[config.mk]
export PLATFORM = asap7
export DESIGN_NAME = wb_ahb_bridge
export DESIGN_NICKNAME = d
export VERILOG_FILES = /design/src/rtl/wb_ahb_bridge_pkg.sv /design/src/rtl/wb_ahb_size_decode.sv /design/src/rtl/wb_ahb_bridge.sv
export SDC_FILE = /design/constraint.sdc
export NUM_CORES = 1
export LEC_CHECK = 0
export BUFFER_PORTS_ARGS = -buffer_cell BUFx2_ASAP7_75t_R
export CAP_MARGIN = 20
export CORE_ASPECT_RATIO = 0.6
export CORE_UTILIZATION = 45
export CORNER = BC
export CTS_CLUSTER_SIZE = 12
export DETAILED_ROUTE_END_ITERATION = 8
export PLACE_DENSITY = 0.74
export RECOVER_POWER = 100
export SLEW_MARGIN = 20
export SYNTH_ARGS = -nofsm -noshare
export SYNTH_HDL_FRONTEND = slang
export SYNTH_SLANG_ARGS = --single-unit
[constraint.sdc]
# times in ps, capacitances in fF
create_clock -name HCLK -period 592 [get_ports HCLK]
set_input_delay 88.8 -clock HCLK [delete_from_list [all_inputs] [get_ports HCLK]]
set_output_delay 88.8 -clock HCLK [all_outputs]
set_load 1 [all_outputs]
[src/rtl/wb_ahb_bridge_pkg.sv]
// Shared constants, FSM encoding and decode payload for the Wishbone-to-AHB-Lite bridge.
package wb_ahb_bridge_pkg;

    localparam int unsigned ADDR_W = 32;
    localparam int unsigned DATA_W = 32;
    localparam int unsigned SEL_W  = 4;

    localparam logic [1:0] HTRANS_IDLE   = 2'b00;
    localparam logic [1:0] HTRANS_NONSEQ = 2'b10;

    localparam logic [2:0] HSIZE_BYTE = 3'b000;
    localparam logic [2:0] HSIZE_HALF = 3'b001;
    localparam logic [2:0] HSIZE_WORD = 3'b010;

    typedef enum logic [2:0] {
        ST_IDLE = 3'd0,
        ST_ADDR = 3'd1,
        ST_DATA = 3'd2,
        ST_REJ  = 3'd3,
        ST_ACK  = 3'd4
    } state_e;

    typedef struct packed {
        logic       legal;
        logic [2:0] hsize;
        logic [1:0] addr_lsb;
    } size_dec_t;

endpackage

[src/rtl/wb_ahb_size_decode.sv]
// Maps Wishbone byte selects to an AHB transfer size and the low address bits;
// non-contiguous or misaligned select patterns are flagged illegal.
module wb_ahb_size_decode
    import wb_ahb_bridge_pkg::*;
(
    input  logic [SEL_W-1:0] sel,
    output size_dec_t        dec_c
);

    always_comb begin
        dec_c.legal    = 1'b1;
        dec_c.hsize    = HSIZE_BYTE;
        dec_c.addr_lsb = 2'b00;
        case (sel)
            4'b1111: dec_c.hsize = HSIZE_WORD;
            4'b0011: dec_c.hsize = HSIZE_HALF;
            4'b1100: begin
                dec_c.hsize    = HSIZE_HALF;
                dec_c.addr_lsb = 2'b10;
            end
            4'b0001: dec_c.addr_lsb = 2'b00;
            4'b0010: dec_c.addr_lsb = 2'b01;
            4'b0100: dec_c.addr_lsb = 2'b10;
            4'b1000: dec_c.addr_lsb = 2'b11;
            default: dec_c.legal = 1'b0;
        endcase
    end

endmodule

[src/rtl/wb_ahb_bridge.sv]
// Wishbone-classic slave to AHB-Lite master bridge: one outstanding single transfer,
// window/select filtering, registered AHB and Wishbone outputs, sticky error flag.
module wb_ahb_bridge
    import wb_ahb_bridge_pkg::*;
#(
    parameter logic [ADDR_W-1:0] BASE_ADDR = 32'h3000_0000,
    parameter logic [ADDR_W-1:0] WIN_MASK  = 32'hFF00_0000,
    parameter logic [DATA_W-1:0] ERR_DATA  = 32'hDEAD_BEEF
) (
    input  logic              HCLK,
    input  logic              HRESETn,
    input  logic              wbs_cyc_i,
    input  logic              wbs_stb_i,
    input  logic              wbs_we_i,
    input  logic [SEL_W-1:0]  wbs_sel_i,
    input  logic [ADDR_W-1:0] wbs_adr_i,
    input  logic [DATA_W-1:0] wbs_dat_i,
    output logic              wbs_ack_o,
    output logic [DATA_W-1:0] wbs_dat_o,
    output logic [ADDR_W-1:0] HADDR,
    output logic [1:0]        HTRANS,
    output logic              HWRITE,
    output logic [2:0]        HSIZE,
    output logic [DATA_W-1:0] HWDATA,
    input  logic [DATA_W-1:0] HRDATA,
    input  logic              HREADY,
    input  logic              HRESP,
    output logic              bus_err_o,
    input  logic              bus_err_clr
);

    state_e            state_q, state_d;
    size_dec_t         dec_c;
    logic              win_hit_c;
    logic              abandon_q, abandon_d;
    logic              err_set;
    logic [ADDR_W-1:0] haddr_d;
    logic [1:0]        htrans_d;
    logic              hwrite_d;
    logic [2:0]        hsize_d;
    logic [DATA_W-1:0] hwdata_d;
    logic              ack_d;
    logic [DATA_W-1:0] dat_d;
    logic              bus_err_d;

    wb_ahb_size_decode u_size_decode (
        .sel   (wbs_sel_i),
        .dec_c (dec_c)
    );

    assign win_hit_c = (wbs_adr_i & WIN_MASK) == BASE_ADDR;

    // Next-state and next-output logic; abandon remembers a cyc drop so the ack stays suppressed.
    always_comb begin
        state_d   = state_q;
        abandon_d = abandon_q;
        err_set   = 1'b0;
        haddr_d   = HADDR;
        hwrite_d  = HWRITE;
        hsize_d   = HSIZE;
        hwdata_d  = HWDATA;
        ack_d     = 1'b0;
        dat_d     = wbs_dat_o;

        if ((state_q == ST_ADDR || state_q == ST_DATA || state_q == ST_REJ) && !wbs_cyc_i) begin
            abandon_d = 1'b1;
        end

        case (state_q)
            ST_IDLE: begin
                if (wbs_cyc_i && wbs_stb_i) begin
                    abandon_d = 1'b0;
                    if (win_hit_c && dec_c.legal) begin
                        state_d  = ST_ADDR;
                        haddr_d  = {wbs_adr_i[ADDR_W-1:2], dec_c.addr_lsb};
                        hwrite_d = wbs_we_i;
                        hsize_d  = dec_c.hsize;
                        hwdata_d = wbs_dat_i;
                    end else begin
                        state_d = ST_REJ;
                    end
                end
            end
            ST_ADDR: begin
                if (HREADY) state_d = ST_ADDR == ST_ADDR ? ST_DATA : ST_ADDR;
            end
            ST_DATA: begin
                if (HREADY) begin
                    state_d = ST_ACK;
                    ack_d   = wbs_cyc_i && !abandon_d;
                    if (HRESP) begin
                        dat_d   = ERR_DATA;
                        err_set = 1'b1;
                    end else begin
                        dat_d = HWRITE ? '0 : HRDATA;
                    end
                end
            end
            ST_REJ: begin
                state_d = ST_ACK;
                ack_d   = wbs_cyc_i && !abandon_d;
                dat_d   = ERR_DATA;
                err_set = 1'b1;
            end
            ST_ACK:  state_d = ST_IDLE;
            default: state_d = ST_IDLE;
        endcase

        htrans_d  = (state_d == ST_ADDR) ? HTRANS_NONSEQ : HTRANS_IDLE;
        bus_err_d = err_set ? 1'b1 : (bus_err_clr ? 1'b0 : bus_err_o);
    end

    always_ff @(posedge HCLK or negedge HRESETn) begin
        if (!HRESETn) begin
            state_q   <= ST_IDLE;
            abandon_q <= 1'b0;
            HADDR     <= '0;
            HTRANS    <= HTRANS_IDLE;
            HWRITE    <= 1'b0;
            HSIZE     <= '0;
            HWDATA    <= '0;
            wbs_ack_o <= 1'b0;
            wbs_dat_o <= '0;
            bus_err_o <= 1'b0;
        end else begin
            state_q   <= state_d;
            abandon_q <= abandon_d;
            HADDR     <= haddr_d;
            HTRANS    <= htrans_d;
            HWRITE    <= hwrite_d;
            HSIZE     <= hsize_d;
            HWDATA    <= hwdata_d;
            wbs_ack_o <= ack_d;
            wbs_dat_o <= dat_d;
            bus_err_o <= bus_err_d;
        end
    end

endmodule

[asap7_excerpts/config.mk]
# Excerpt of asap7/config.mk
# The design's config.mk overrides what is set with ?=.
export DONT_USE_CELLS          = *x1p*_ASAP7* *xp*_ASAP7*
export DONT_USE_CELLS          += SDF* ICG*
export IO_PLACER_H             ?= M4
export IO_PLACER_V             ?= M5
export PLACE_DENSITY ?= 0.60
export MIN_ROUTING_LAYER       ?= M2
export MIN_CLK_ROUTING_LAYER   ?= M4
export MAX_ROUTING_LAYER       ?= M7
[asap7_excerpts/tech.lef]
# Excerpt of asap7/lef/asap7_tech_1x_201209.lef
LAYER M1
  TYPE ROUTING ;
  DIRECTION VERTICAL ;
  PITCH 0.036 ;
  WIDTH 0.018 ;
END M1
LAYER M2
  TYPE ROUTING ;
  DIRECTION HORIZONTAL ;
  WIDTH 0.018 ;
  PITCH 0.045 0.036 ;
END M2
LAYER M3
  TYPE ROUTING ;
  DIRECTION VERTICAL ;
  PITCH 0.036 ;
  WIDTH 0.018 ;
END M3
LAYER M4
  TYPE ROUTING ;
  DIRECTION HORIZONTAL ;
  PITCH 0.048 ;
  WIDTH 0.024 ;
END M4
LAYER M5
  TYPE ROUTING ;
  DIRECTION VERTICAL ;
  PITCH 0.048 ;
  WIDTH 0.024 ;
END M5
LAYER M6
  TYPE ROUTING ;
  DIRECTION HORIZONTAL ;
  PITCH 0.064 ;
  WIDTH 0.032 ;
END M6
LAYER M7
  TYPE ROUTING ;
  DIRECTION VERTICAL ;
  PITCH 0.064 ;
  WIDTH 0.032 ;
  TYPE ROUTING ;
  DIRECTION VERTICAL ;
END M7
# Excerpt of asap7/lef/asap7sc7p5t_28_R_1x_220121a.lef
SITE asap7sc7p5t
  CLASS CORE ;
  SIZE 0.054 BY 0.270 ;
END asap7sc7p5t
[asap7_excerpts/setRC.tcl]
# Excerpt of asap7/setRC.tcl
# kohm/um and fF/um, for estimates until the routed wires are extracted.
set_layer_rc -layer M2 -resistance 4.62311E-02 -capacitance 1.84542E-01
set_layer_rc -layer M3 -resistance 3.63251E-02 -capacitance 1.53955E-01
set_layer_rc -layer M4 -resistance 2.03083E-02 -capacitance 1.89434E-01
set_layer_rc -layer M5 -resistance 1.93005E-02 -capacitance 1.71593E-01
set_layer_rc -layer M6 -resistance 1.18619E-02 -capacitance 1.76146E-01
set_layer_rc -layer M7 -resistance 1.25311E-02 -capacitance 1.47030E-01
set_wire_rc -signal -resistance 3.23151E-02 -capacitance 1.73323E-01
set_wire_rc -clock -resistance 5.13971E-02 -capacitance 1.44549E-01
[asap7_excerpts/cells.lib]
/* An excerpt, not the whole library; the values are those that the flow read. It holds, for a
   selection of cell families, the type with the most total area after synthesis of the first run.
   Some cells of the worst setup path after synthesis of the first run are included. Some of that
   path's arcs have their delay table, with only the index points near the path's slews and loads.
   All files have the units and conditions of the first. Other cells, attributes and tables are
   omitted. */
/* asap7/lib/NLDM/asap7sc7p5t_INVBUF_RVT_FF_nldm_220122.lib.gz */
library (asap7sc7p5t_INVBUF_RVT_FF_nldm_211120) {
  delay_model : table_lookup;
  capacitive_load_unit (1,ff);
  leakage_power_unit : "1pW";
  time_unit : "1ps";
  voltage_unit : "1V";
  nom_temperature : 0;
  nom_voltage : 0.77;
  operating_conditions (PVT_0P77V_0C) {
    process : 1;
    temperature : 0;
    voltage : 0.77;
  }
  lu_table_template (delay_template_7x7_x1) {
    variable_1 : input_net_transition;
    variable_2 : total_output_net_capacitance;
  }
  cell (BUFx12f_ASAP7_75t_R) {
    area : 0.26244;
    pin (Y) {
      direction : output;
      function : "A";
      timing () {
        related_pin : "A";
        timing_sense : positive_unate;
        timing_type : combinational;
        cell_rise (delay_template_7x7_x1) {
          index_1 ("10, 20");
          index_2 ("5.76, 11.52, 23.04, 46.08");
          values ( \
            "13.2901, 15.1454, 18.3575, 24.2125", \
            "15.7783, 17.655, 20.8807, 26.7487" \
          );
        }
      }
    }
    pin (A) {
      direction : input;
      capacitance : 2.60175;
      rise_capacitance : 2.60175;
      fall_capacitance : 2.59691;
    }
  }
  cell (INVx1_ASAP7_75t_R) {
    area : 0.04374;
    leakage_power () {
      value : 32.6162;
    }
    pin (Y) {
      direction : output;
      function : "!A";
    }
    pin (A) {
      direction : input;
      capacitance : 0.683716;
      rise_capacitance : 0.683678;
      fall_capacitance : 0.683716;
    }
  }
}
/* asap7/lib/NLDM/asap7sc7p5t_OA_RVT_FF_nldm_211120.lib.gz */
library (asap7sc7p5t_OA_RVT_FF_nldm_211120) {
  lu_table_template (delay_template_7x7_x1) {
    variable_1 : input_net_transition;
    variable_2 : total_output_net_capacitance;
  }
  cell (OA21x2_ASAP7_75t_R) {
    area : 0.10206;
    leakage_power () {
      value : 118.393;
    }
    pin (Y) {
      direction : output;
      function : "(A1 * B) + (A2 * B)";
      timing () {
        related_pin : "A1";
        timing_sense : positive_unate;
        timing_type : combinational;
        cell_rise (delay_template_7x7_x1) {
          index_1 ("10, 20, 40");
          index_2 ("1.44, 2.88, 5.76, 11.52");
          values ( \
            "17.2546, 19.8084, 24.1784, 32.1385", \
            "20.0816, 22.6091, 26.9702, 34.9336", \
            "24.225, 26.8158, 31.2289, 39.2793" \
          );
        }
      }
      timing () {
        related_pin : "A2";
        timing_sense : positive_unate;
        timing_type : combinational;
        cell_rise (delay_template_7x7_x1) {
          index_1 ("5, 10");
          index_2 ("1.44, 2.88, 5.76");
          values ( \
            "15.2143, 17.7537, 22.1247", \
            "16.5926, 19.1316, 23.4977" \
          );
        }
      }
    }
    pin (A1) {
      direction : input;
      capacitance : 0.618357;
      rise_capacitance : 0.61012;
      fall_capacitance : 0.618357;
    }
    pin (A2) {
      direction : input;
      capacitance : 0.64849;
      rise_capacitance : 0.64849;
      fall_capacitance : 0.648421;
    }
    pin (B) {
      direction : input;
      capacitance : 0.636321;
      rise_capacitance : 0.636321;
      fall_capacitance : 0.629252;
    }
  }
}
/* asap7/lib/NLDM/asap7sc7p5t_SIMPLE_RVT_FF_nldm_211120.lib.gz */
library (asap7sc7p5t_SIMPLE_RVT_FF_nldm_250407) {
  lu_table_template (delay_template_7x7) {
    variable_1 : input_net_transition;
    variable_2 : total_output_net_capacitance;
  }
  cell (AND2x2_ASAP7_75t_R) {
    area : 0.08748;
    cell_leakage_power : 91.3895;
    leakage_power () {
      value : 91.3895;
    }
    pin (Y) {
      direction : output;
      function : "(A * B)";
    }
    pin (A) {
      direction : input;
      capacitance : 0.565527;
      rise_capacitance : 0.565527;
      fall_capacitance : 0.554236;
    }
    pin (B) {
      direction : input;
      capacitance : 0.577011;
      rise_capacitance : 0.576139;
      fall_capacitance : 0.577011;
    }
  }
  cell (AND3x4_ASAP7_75t_R) {
    area : 0.20412;
    pin (Y) {
      direction : output;
      function : "(A * B * C)";
      timing () {
        related_pin : "A";
        timing_sense : positive_unate;
        timing_type : combinational;
        cell_rise (delay_template_7x7) {
          index_1 ("20, 40");
          index_2 ("2.88, 5.76");
          values ( \
            "23.0439, 25.983", \
            "27.0469, 30.0486" \
          );
        }
      }
    }
    pin (A) {
      direction : input;
      capacitance : 1.08526;
      rise_capacitance : 1.08323;
      fall_capacitance : 1.08526;
    }
    pin (B) {
      direction : input;
      capacitance : 1.04071;
      rise_capacitance : 1.04071;
      fall_capacitance : 1.00843;
    }
    pin (C) {
      direction : input;
      capacitance : 1.07619;
      rise_capacitance : 1.07619;
      fall_capacitance : 1.0428;
    }
  }
  cell (OR5x1_ASAP7_75t_R) {
    area : 0.11664;
    cell_leakage_power : 60.5018;
    leakage_power () {
      value : 60.5018;
    }
    pin (Y) {
      direction : output;
      function : "(A) + (B) + (C) + (D) + (E)";
    }
    pin (A) {
      direction : input;
      capacitance : 0.56734;
      rise_capacitance : 0.56734;
      fall_capacitance : 0.565436;
    }
    pin (B) {
      direction : input;
      capacitance : 0.522478;
      rise_capacitance : 0.511084;
      fall_capacitance : 0.522478;
    }
    pin (C) {
      direction : input;
      capacitance : 0.520474;
      rise_capacitance : 0.508527;
      fall_capacitance : 0.520474;
    }
    pin (D) {
      direction : input;
      capacitance : 0.52088;
      rise_capacitance : 0.508005;
      fall_capacitance : 0.52088;
    }
    pin (E) {
      direction : input;
      capacitance : 0.561649;
      rise_capacitance : 0.547954;
      fall_capacitance : 0.561649;
    }
  }
}
/* asap7/lib/NLDM/asap7sc7p5t_SEQ_RVT_FF_nldm_220123.lib */
library (asap7sc7p5t_SEQ_RVT_FF_nldm_220123) {
  cell (DFFASRHQNx1_ASAP7_75t_R) {
    area : 0.37908;
    leakage_power () {
      value : 190.671;
    }
    pin (QN) {
      direction : output;
      function : "IQN";
    }
    pin (CLK) {
      direction : input;
      capacitance : 0.503152;
      rise_capacitance : 0.503152;
      fall_capacitance : 0.502958;
    }
    pin (D) {
      direction : input;
      capacitance : 0.623429;
      rise_capacitance : 0.623429;
      fall_capacitance : 0.620511;
    }
    pin (RESETN) {
      direction : input;
      capacitance : 0.802909;
      rise_capacitance : 0.802909;
      fall_capacitance : 0.800303;
    }
    pin (SETN) {
      direction : input;
      capacitance : 1.16446;
      rise_capacitance : 1.16211;
      fall_capacitance : 1.16446;
    }
    ff (IQN,IQNN) {
      clear : "!SETN";
      clocked_on : "CLK";
      next_state : "!D";
      preset : "!RESETN";
    }
  }
}
==> The excerpt's cells in the synthesized netlist of the first run <==
{ "synth_cell_usage": {"columns": ["cell_type", "n", "area_um2"], "rows": [
  ["DFFASRHQNx1", 106, 40.182],
  ["OA21x2", 84, 8.573],
  ["OR5x1", 57, 6.648],
  ["INVx1", 111, 4.855],
  ["AND2x2", 31, 2.712],
  ["BUFx12f", 5, 1.312],
  ["AND3x4", 1, 0.204],
  ["other types (25)", 117, 11.358],
  ["total", 512, 75.845]
]} }

==> Slew, load and delay along the worst setup path after synthesis of the first run <==
Ideal clock, no wire load.
{ "synth_path_start": {"path_kind": "input to register", "port_arrival_ps": 88.8} }
{ "synth_arcs": {"columns": ["cell_type", "arc", "edge_in_out", "in_slew_ps", "load_cap_fF", "cell_delay_ps", "t_out_ps"], "rows": [
  ["BUFx6f", "A to Y", "rise to rise", 0.0, 5.94, 11.4, 100.2],
  ["AND4x2", "B to Y", "rise to rise", 9.3, 2.42, 28.1, 128.3],
  ["OA21x2", "A1 to Y", "rise to rise", 15.1, 5.55, 25.3, 153.6],
  ["AND3x4", "A to Y", "rise to rise", 20.6, 3.18, 23.5, 177.1],
  ["BUFx12f", "A to Y", "rise to rise", 11.3, 14.30, 16.2, 193.3],
  ["BUFx12f", "A to Y", "rise to rise", 12.1, 6.48, 14.0, 207.3],
  ["OA21x2", "A2 to Y", "rise to rise", 7.5, 0.62, 14.5, 221.8]
]} }
{ "synth_path_end": {"t_arrival_ps": 221.8, "required_time_ps": 577.4, "path_slack_ps": 355.5} }

==> metrics.csv, run 1 <==
stage;metric;value;unit
synthesis;synth_area;75.8;um2
routing;routed_via_density;6.88;
layout;antennaDiodeCount;0;
grt;grt_pass1_vias;5559;
synthesis;synth-seq-area-share;53.0;%
power;p_sw_share;35.0;%
timing;fin_crit_sh;58.7;%
timing;finalSetupTns;0;ps
floorplanning;num_rows;36;
power;p_per_area;7380;mW/mm2
timing;min_period;347;ps
clocking;clockBufferDepth;2;
routing;drt_iter0_drc;136;
timing;max-slew-margin-rel;0.721;%
timing;timing.final.hold_violations;0;
outcome;status;finished, violations left;
timing;hold_slack;38.4;ps
critical_path;cp.required;627;ps
clocking;cts_root_buffer;BUFx4;
layout;area_delta_synth_final;26.1;%
run;drv_cap;1;
layout;layout_commonest_cell;BUFx2;
routing;wl_m4;247;um
grt;grt_use_total;9.58;%
synthesis;synth_fa_ha_area_share;0;%
routing;wire_per_inst;2.08;um
clocking;clk_latency;52;ps
layout;finalNonFillerCells;873;
floorplanning;ios;212;
synthesis;syn_area_per_cell;0.148;um2
critical_path;slowest_stage;AND3x1;
routing;wl_m2;652;um
critical_path;r2r_cells;4;
min_path;min_path_type;flip-flop to flip-flop;
power;ir_drop;3.99;mV
synthesis;synth-simple-area-share;19.5;%
timing;fmax;2880;MHz
power;seq_power_share;41.6;%
critical_path;crit_type;flip-flop to flip-flop;
clocking;cts_tree;built;
critical_path;critPathCaptureType;flip-flop;
routing;m3_length;800;um
synthesis;ys_seq_elements;106;
clocking;ctsHtreeMaxLevel;3;
clocking;post-cts-setup-buffers;0;
layout;fin_util;59.0;%
critical_path;cp_common_cell;AND3x1;
clocking;clock-sinks;106;
clocking;clk_pin_slew_worst_paths;28;ps
timing;skew;5.76;ps
routing;drt_wl_total;1820;um
timing;finalMaxSlewViolations;0;
critical_path;r2r_setup_slack;245;ps
outcome;violations;capacitance limit;
routing;first_pass_iters;3;
critical_path;arrival;383;ps
power;power.share.clock;22.6;%
grt;overflow;0;
synthesis;synthXorXnorAreaFrac;0.211;%
timing;rsz0062_at_grt;no;
min_path;hold_end;HADDR[29];
floorplanning;die_h;12.1;um
clocking;cts_buffers;9;
min_path;hold_depth;1;
floorplanning;die_w;18.8;um
routing;ant_nets;0;
floorplanning;coreArea;162;um2
place;placed_area;93.6;um2
grt;grt_pass1_wl;2800;um
place;portBuffers;207;
critical_path;rr_startpoint;state_q[1];
clocking;cts_resized;0;
synthesis;synth_comb_area_leader;simple AND/OR/NAND/NOR gates;
synthesis;syn_inst;512;
timing;tightest_slew;318;ps
critical_path;cp_max_fo;56;
layout;design_area;95.6;um2
min_path;worstHoldStart;HADDR[29];
power;p_leak;48.4;nW
synthesis;synth_cell_types;32;
floorplanning;start_util;46.8;%
grt;grt_max_degree;58;
power;intPower;0.458;mW
routing;num_vias;6005;
timing;finalSetupViolCount;0;
clocking;cts_hold_buf;0;
power;pwr-share-comb;35.9;%
place;place_congestion;0.537;
critical_path;slowest_delay;132;ps
place;hpwlAfterDp;1310;um
critical_path;crit_path_start_kind;flip-flop;
synthesis;ys_warn_count;1;
place;dp_cells;857;
routing;remaining_drc_errors;0;
critical_path;critical-path-top-delay-family;simple AND/OR/NAND/NOR gates;
layout;mostFrequentLayoutCells;BUFx2 (209), INVx1 (111), DFFASRHQNx1 (106), TIEHIx1 (106), OA21x2 (84);
layout;drive_above_1_share;43.6;%
floorplanning;dieArea;226;um2
layout;nets;904;
power;power_switching;0.247;mW
synthesis;synth_compound_area_share;14.9;%
critical_path;crit_buf_inv;0;
critical_path;r2r_end;HWDATA[23];
critical_path;path_cells;AND3x1, AND4x1, AND3x1, OA21x2;
-- metal layers --
metal	part of all wire [%]	global-route usage [%]	vias to the layer above
M1	-	-	2188
M2	36	22.2	3180
M3	44	17.3	503
M4	14	4.60	134
M5	6.3	3.54	0
M6	0	0	0
M7	0	0	-
-- power groups by stage --
stage | Sequential (mW) | Clock [mW] | Combinational, mW
5_1_grt | 0.296 | 0.169 | 0.267
6_report | 0.293 | 0.159 | 0.253
2_1_floorplan | 0.297 | 0 | 0.174
3_3_place_gp | 0.299 | 0 | 0.251
3_5_place_dp | 0.300 | 0 | 0.253
4_1_cts | 0.293 | 0.162 | 0.255
-- flip-flops by register name (all words and copies together), names as in the netlist --
signal     flops
HSIZE          2
abandon_q      1
HWDATA        32
wbs_ack_o      1
HTRANS         1
HADDR         32
bus_err_o      1
state_q        3
wbs_dat_o     32
HWRITE         1
-- cells in the mapped netlist --
library cell,count,area share (%)
AO22x1,9,1.6
AND4x2,1,0.15
TIELOx1,1,0.058
OAI21x1,2,0.31
AO21x1,1,0.12
AND4x1,4,0.54
NAND2x1,3,0.35
NOR2x1,5,0.58
BUFx12f,5,1.7
OR4x1,4,0.54
OA211x2,1,0.15
BUFx2,27,2.6
AND2x2,31,3.6
NAND3x1,1,0.21
DFFASRHQNx1,106,53
BUFx6f,3,0.58
OR3x1,28,3.2
INVx1,111,6.4
OR5x1,57,8.8
AO211x2,1,0.31
OR2x2,2,0.23
AND3x4,1,0.27
AND3x1,6,0.69
AOI21x1,2,0.31
XNOR2x2,1,0.21
BUFx3,9,1.0
NOR3x1,1,0.21
AO31x2,2,0.62
OA21x2,84,11
AND5x1,1,0.15
OAI22x1,1,0.19
TIEHIx1,1,0.058
-- worst max path at each step --
| stage | start | endpoint | slack [ps] | cells after the start |
|---|---|---|---|---|
| after global placement | HREADY | bus_err_o | 294 | 5 |
| final | state_q[1] | HWDATA[23] | 245 | 4 |
| after CTS | HWRITE | HWRITE | 305 | 2 |
| after floorplan | wbs_sel_i[1] | HADDR[10] | 356 | 7 |
| after global routing | state_q[1] | HWDATA[23] | 238 | 4 |
| after detailed placement | HREADY | bus_err_o | 292 | 5 |
-- worst reg2reg max path, stage by stage (launching register included) --
cell and delay, ps:
DFFASRHQNx1 58, AND3x1 32, AND4x1 38, AND3x1 132
OA21x2 71
-- final cells by class --
| cell class | instances | area (um2) |
|---|---|---|
| sequential | 106 | 40.2 |
| clock inverter | 5 | 0.933 |
| tap | 72 | 2.10 |
| inverter | 111 | 4.86 |
| clock buffer | 11 | 1.33 |
| fill | 887 | 66.6 |
| multi-input combinational | 249 | 26.1 |
| timing repair buffer | 211 | 15.4 |
| tie | 108 | 4.72 |
-- cells by family (layout without fill, tap and decap cells) --
| kind of cell | after synthesis | count (layout) |
|---|---|---|
| AOI/OAI and AO/OA | 103 | 103 |
| xor gates and xnor gates | 1 | 1 |
| buffers and inverters | 155 | 338 |
| DFF | 106 | 106 |
| other | 2 | 108 |
| and+or+nand+nor | 145 | 145 |
-- through the flow --
step	total power [mW]	setup slack, ps
3_5_place_dp	0.554	292
5_1_grt	0.732	238
2_1_floorplan	0.471	356
3_3_place_gp	0.550	294
6_report	0.705	245
4_1_cts	0.710	305
(Power assumes the default switching activity.)
==> run 2: changes to the inputs <==
==> constraint.sdc (replaced) <==
# times in ps, capacitances in fF
create_clock -name HCLK -period 340 [get_ports HCLK]
set_input_delay 51 -clock HCLK [delete_from_list [all_inputs] [get_ports HCLK]]
set_output_delay 51 -clock HCLK [all_outputs]
set_load 1 [all_outputs]
==> metrics.csv, run 2 (synthesized netlist as in run 1, its figures left out) <==
stage;metric;value;unit;change
power;ir_drop;6.94;mV;+74%
layout;largest_registers;HADDR: 32 flops, HWDATA: 32 flops, wbs_dat_o: 32 flops;;
timing;fin_ws;58.1;ps;-186 ps
routing;first_pass_iters;4;;+1
place;pre_cts_ws;105;ps;-187 ps
power;power;1.21;mW;+72%
clocking;post-cts-setup-buffers;0;;unchanged
floorplanning;die_w;18.8;um;unchanged
clocking;clk_latency;49;ps;-2 ps
clocking;cts_hold_buf;0;;unchanged
layout;nets;907;;+0.33%
timing;skew;3.70;ps;-2.06 ps
critical_path;crit_path_start_kind;flip-flop;;
clocking;cts_buffers;9;;unchanged
layout;area_delta_synth_final;25.8;%;
timing;rsz0062_at_grt;no;;
routing;remaining_drc_errors;0;;unchanged
timing;finalSetupViolCount;0;;unchanged
floorplanning;ios;212;;unchanged
grt;grt_pass1_vias;5683;;+2.2%
timing;min_period;282;ps;-65.5 ps
clocking;clk_pin_slew_worst_paths;26;ps;about the same
timing;timing.final.hold_violations;0;;unchanged
layout;drive_above_1_share;44.0;%;+0.46 points
floorplanning;start_util;46.8;%;unchanged
place;hpwlAfterDp;1330;um;+1.5%
grt;overflow;0;;unchanged
critical_path;crit_type;flip-flop to flip-flop;;
critical_path;r2r_cells;4;;unchanged
clocking;clock-sinks;106;;unchanged
clocking;cts_resized;0;;unchanged
power;p_leak;48.8;nW;+0.70%
layout;antennaDiodeCount;0;;unchanged
timing;fmax;3550;MHz;+23%
critical_path;critPathCaptureType;flip-flop;;
power;p_per_area;12700;mW/mm2;+73%
routing;wire_per_inst;2.08;um;-0.18%
clocking;clockBufferDepth;2;;unchanged
routing;num_vias;5970;;-0.58%
critical_path;arrival;317;ps;-65 ps
critical_path;cp.required;376;ps;-252 ps
routing;drt_iter0_drc;148;;+8.8%
routing;ant_nets;0;;unchanged
floorplanning;coreArea;162;um2;unchanged
routing;drt_wl_total;1820;um;+0.17%
routing;routed_via_density;6.82;;-0.92%
layout;finalNonFillerCells;876;;+0.34%
grt;grt_pass1_wl;2840;um;+1.4%
timing;fin_crit_sh;82.9;%;+24 points
clocking;cts_root_buffer;BUFx4;;
floorplanning;die_h;12.1;um;unchanged
place;place_congestion;0.545;;+1.4%
grt;grt_max_degree;58;;unchanged
critical_path;r2r_end;HWDATA[22];;
timing;finalMaxSlewViolations;0;;unchanged
timing;tightest_slew;195;ps;-122 ps
timing;hold_slack;0.100;ps;-38.3 ps
critical_path;r2r_setup_slack;58;ps;-186 ps
timing;max-slew-margin-rel;39.0;%;+38 points
run;drv_cap;0;;-1
clocking;cts_tree;built;;
min_path;min_path_type;primary input to asynchronous set/reset pin;;
place;portBuffers;207;;unchanged
outcome;status;finished clean;;
grt;grt_use_total;9.62;%;+0.034 points
layout;layout_commonest_cell;BUFx2;;
critical_path;rr_startpoint;state_q[1];;
floorplanning;num_rows;36;;unchanged
clocking;ctsHtreeMaxLevel;3;;unchanged
timing;finalSetupTns;0;ps;unchanged
layout;mostFrequentLayoutCells;BUFx2 (212), INVx1 (111), DFFASRHQNx1 (106), TIEHIx1 (106), OA21x2 (84);;
critical_path;cp_max_fo;56;;unchanged
place;dp_cells;860;;+0.35%
floorplanning;dieArea;226;um2;unchanged
## run 2: critical path, cell delays in order (launching register included)
cell and delay [ps]:
DFFASRHQNx1 57, AND3x1 31, AND4x1 38, AND3x2 73, OA21x2 35
## run 2: report_power, final
part           leakage [nW]  switching, mW  total (mW)  internal [mW]
registers              11.5         0.0355       0.510          0.475
logic                  36.0          0.227       0.444          0.217
clock network          1.31          0.160       0.261          0.100
## run 2: worst max path at each step
stage,start,end
2_1_floorplan,wbs_sel_i[1],HADDR[10]
3_3_place_gp,wbs_sel_i[1],HADDR[8]
3_5_place_dp,wbs_sel_i[1],HADDR[14]
4_1_cts,HWRITE,HWRITE
5_1_grt,state_q[1],HWDATA[24]
6_report,state_q[1],HWDATA[22]
## run 2: final cells by class
class                           count  area, um2
Tap cell                           72       2.10
Tie cell                          108       4.72
Timing Repair Buffer              214       15.8
Clock buffer                       12       1.30
Clock inverter                      4      0.394
Multi-Input combinational cell    249       26.1
Fill cell                         876       66.7
Sequential cell                   106       40.2
Inverter                          111       4.86
## run 2: metrics by stage
stage                     cell area (um2)  util (%)
after floorplan                      80.5         -
after global placement               94.0      57.9
after detailed placement             94.0      57.9
after CTS                            95.6      59.0
after global routing                 95.4      58.8
final                                95.4      58.8
## run 2: layer usage
| metal | wire length, um | vias to the layer above | GRT usage (%) |
|---|---|---|---|
| M4 | 232 | 136 | 4.67 |
| M1 | - | 2194 | - |
| M6 | 0 | 0 | 0 |
| M5 | 107 | 0 | 3.38 |
| M3 | 822 | 471 | 17.8 |
| M7 | 0 | - | 0 |
| M2 | 656 | 3169 | 21.8 |
==> run 3: changes to the inputs <==
--- a/config.mk
+++ b/config.mk
@@ -5,6 +5,7 @@
 export SDC_FILE = /design/constraint.sdc
 export NUM_CORES = 1
 export LEC_CHECK = 0
+export ABC_AREA = 1
 export BUFFER_PORTS_ARGS = -buffer_cell BUFx2_ASAP7_75t_R
 export CAP_MARGIN = 20
 export CORE_ASPECT_RATIO = 0.6
@@ -12,7 +13,7 @@
 export CORNER = BC
 export CTS_CLUSTER_SIZE = 12
 export DETAILED_ROUTE_END_ITERATION = 8
-export PLACE_DENSITY = 0.74
+export PLACE_DENSITY = 0.72
 export RECOVER_POWER = 100
 export SLEW_MARGIN = 20
 export SYNTH_ARGS = -nofsm -noshare
==> constraint.sdc (replaced) <==
# times in ps, capacitances in fF
create_clock -name HCLK -period 270 [get_ports HCLK]
set_input_delay 40.5 -clock HCLK [delete_from_list [all_inputs] [get_ports HCLK]]
set_output_delay 40.5 -clock HCLK [all_outputs]
set_load 1 [all_outputs]
==> metrics.csv, run 3 <==
stage;metric;value;unit;change
place;place_congestion;0.562;;+3.2%
timing;rsz0062_at_grt;no;;
timing;fin_ws;40.2;ps;-17.9 ps
timing;hold_slack;2.54;ps;+2.44 ps
synthesis;synth_cell_types;30;;-6.3%
timing;timing.final.hold_violations;0;;unchanged
timing;fin_crit_sh;85.1;%;+2.2 points
timing;finalSetupViolCount;0;;unchanged
critical_path;crit_type;flip-flop to flip-flop;;
routing;first_pass_iters;4;;unchanged
outcome;status;finished clean;;
timing;tightest_slew;205;ps;+10.1 ps
power;p_leak;53.9;nW;+11%
clocking;clk_pin_slew_worst_paths;26;ps;about the same
routing;num_vias;6367;;+6.6%
timing;min_period;230;ps;-52.1 ps
synthesis;ys.flop_type;DFFASRHQNx1;;
place;portBuffers;207;;unchanged
clocking;post-cts-setup-buffers;0;;unchanged
min_path;hold_depth;3;;
synthesis;yosysMostFrequentCell;INVx1;;
synthesis;syn_area_per_cell;0.150;um2;+1.6%
layout;fillers;939;;+7.2%
synthesis;ys_warn_count;1;;unchanged
critical_path;crit_path_start_kind;flip-flop;;
min_path;min_path_type;primary input to flip-flop;;
critical_path;r2r_cells;7;;+3
clocking;clock-sinks;106;;unchanged
clocking;cts_root_buffer;BUFx4;;
power;seq_power_share;33.7;%;-8.3 points
routing;drt_wl_total;1900;um;+4.4%
layout;drive_above_1_share;33.3;%;-11 points
power;intPower;0.893;mW;+13%
place;hpwlAfterDp;1450;um;+8.9%
synthesis;async_flop_share;100;%;unchanged
layout;largest_registers;HADDR: 32 flops, HWDATA: 32 flops, wbs_dat_o: 32 flops;;
grt;grt_pass1_vias;6008;;+5.7%
clocking;ctsHtreeMaxLevel;3;;unchanged
layout;antennaDiodeCount;0;;unchanged
synthesis;synth-seq-area-share;47.7;%;-5.3 points
routing;wire_per_inst;1.93;um;-7.1%
grt;grt_pass1_wl;3010;um;+6.2%
run;drv_cap;0;;unchanged
timing;finalSetupTns;0;ps;unchanged
synthesis;ys_top_cells_by_count;INVx1 (117), DFFASRHQNx1 (106), NAND2x1 (69), OAI21x1 (60), NAND3x1 (59);;
clocking;cts_resized;0;;unchanged
layout;nets;1011;;+11%
timing;fmax;4350;MHz;+23%
layout;multi_input_area;34.9;um2;+34%
timing;max-slew-margin-rel;35.8;%;-3.2 points
routing;ant_nets;0;;unchanged
routing;drt_iter0_drc;205;;+39%
synthesis;synth.area.top_cells;DFFASRHQNx1 (48%), NAND3x1 (11%), OAI21x1 (8.3%), NAND2x1 (7.2%), INVx1 (6.1%);;
floorplanning;num_rows;38;;+5.6%
floorplanning;dieArea;248;um2;+9.5%
routing;remaining_drc_errors;0;;unchanged
power;p_sw_share;48.1;%;+13 points
synthesis;ys_seq_elements;106;;unchanged
power;p_per_area;15700;mW/mm2;+23%
layout;fin_util;60.7;%;+1.9 points
clocking;cts_buffers;9;;unchanged
power;ir_drop;8.32;mV;+20%
floorplanning;ios;212;;unchanged
power;power.share.clock;20.1;%;-1.4 points
power;power_switching;0.829;mW;+96%
power;pwr-share-comb;46.2;%;+9.7 points
synthesis;synth_area;84.2;um2;+11%
clocking;clk_latency;53;ps;+4 ps
layout;area_delta_synth_final;30.2;%;
timing;skew;6.26;ps;+2.56 ps
layout;seq_area;40.2;um2;unchanged
clocking;clockBufferDepth;2;;unchanged
floorplanning;coreArea;181;um2;+11%
clocking;cts_tree;built;;
place;pre_cts_ws;48.4;ps;-56.6 ps
grt;grt_max_degree;55;;-5.2%
floorplanning;die_w;19.7;um;+4.8%
timing;finalMaxSlewViolations;0;;unchanged
synthesis;syn_inst;560;;+9.4%
critical_path;cp_max_fo;13;;-77%
synthesis;yosysTopAreaCell;DFFASRHQNx1;;
floorplanning;die_h;12.6;um;+4.5%
floorplanning;start_util;46.6;%;-0.12 points
layout;mostFrequentLayoutCells;BUFx2 (255), INVx1 (117), DFFASRHQNx1 (106), TIEHIx1 (106), NAND2x1 (70);;
grt;overflow;0;;unchanged
routing;routed_via_density;6.47;;-5.1%
critical_path;cp.required;306;ps;-69 ps
synthesis;synth_top_area_share;47.7;%;-5.3 points
critical_path;arrival;266;ps;-51 ps
layout;layout_commonest_cell;BUFx2;;
critical_path;critPathCaptureType;flip-flop;;
grt;grt_use_total;9.29;%;-0.33 points
-- run 3: cell count changes after synthesis, moves of 15 or more --
cell | before | now
OA21x2 | 84 | 4
NAND2x1 | 3 | 69
NAND3x1 | 1 | 59
OAI21x1 | 2 | 60
OR5x1 | 57 | 0
OR3x1 | 28 | 1
AOI21x1 | 2 | 26
AOI22x1 | 0 | 24
AND2x2 | 31 | 9
BUFx2 | 27 | 12
-- run 3: worst paths after layout --
kind / start / to / slack, ps
hold reg to reg: HADDR[28] / HADDR[28] / 38
setup reg to reg: state_q[2] / wbs_dat_o[28] / 40
max in group asynchronous: HRESETn / wbs_dat_o[5] / 173
setup / recovery: state_q[2] / wbs_dat_o[28] / 40
hold / removal: wbs_adr_i[18] / HADDR[18] / 3
min in group asynchronous: HRESETn / HADDR[5] / 10
-- run 3: power by group through the flow --
| stage | Combinational, mW | Sequential, mW | Clock [mW] |
|---|---|---|---|
| 2_1_floorplan | 0.671 | 0.586 | 0 |
| 3_3_place_gp | 0.792 | 0.592 | 0 |
| 3_5_place_dp | 0.802 | 0.593 | 0 |
| 4_1_cts | 0.805 | 0.580 | 0.352 |
| 5_1_grt | 0.837 | 0.586 | 0.369 |
| 6_report | 0.795 | 0.580 | 0.347 |
-- run 3: stage by stage --
| stage | power, mW | area (um2) | cells |
|---|---|---|---|
| after global placement | 1.38 | 105 | 927 |
| after CTS | 1.74 | 108 | 952 |
| after detailed placement | 1.40 | 105 | 927 |
| after floorplan | 1.26 | 88.9 | 666 |
| after global routing | 1.79 | 110 | 984 |
| final | 1.72 | 110 | 984 |
-- run 3: final cells by class --
type                       instances  share of cell area, %
sequential                       106                   36.6
tie                              108                   4.31
tap                               76                   2.02
inverter                         118                   4.72
clock inverter                     6                   1.17
clock buffer                      10                   1.05
multi-input combinational        293                   31.8
timing repair buffer             267                   18.3
-- run 3: worst max-delay path, stage by stage, from the launching register on --
cell and delay [ps]:
DFFASRHQNx1 49, INVx1 14, NOR2x1 30, AND2x4 27, INVx1 24, BUFx2 41, AOI21x1 14, AOI22x1 15
-- run 3: kinds of logic (layout without fill, tap and decap cells) --
family	count (synthesis)	count (layout)	share of synthesized area, %
compound gates	129	129	19.0
buf+inv	159	401	10.7
flops	106	106	47.7
other cells	2	108	0.104
simple gates	164	164	22.6
-- run 3: routing by layer --
metal	GRT usage [%]	routed length, um	part of all wire [%]
M7	0	0	0
M6	0	0	0
M5	3.32	107	5.6
M4	4.92	265	14
M3	16.3	834	44
M2	21.7	691	36
-- run 3: timing repair --
| item | CTS | global route |
|---|---|---|
| endpoints found under the setup margin | 0 | 0 |
| hold buffers | 9 | 32 |
| hold endpoints to repair | 15 | 32 |
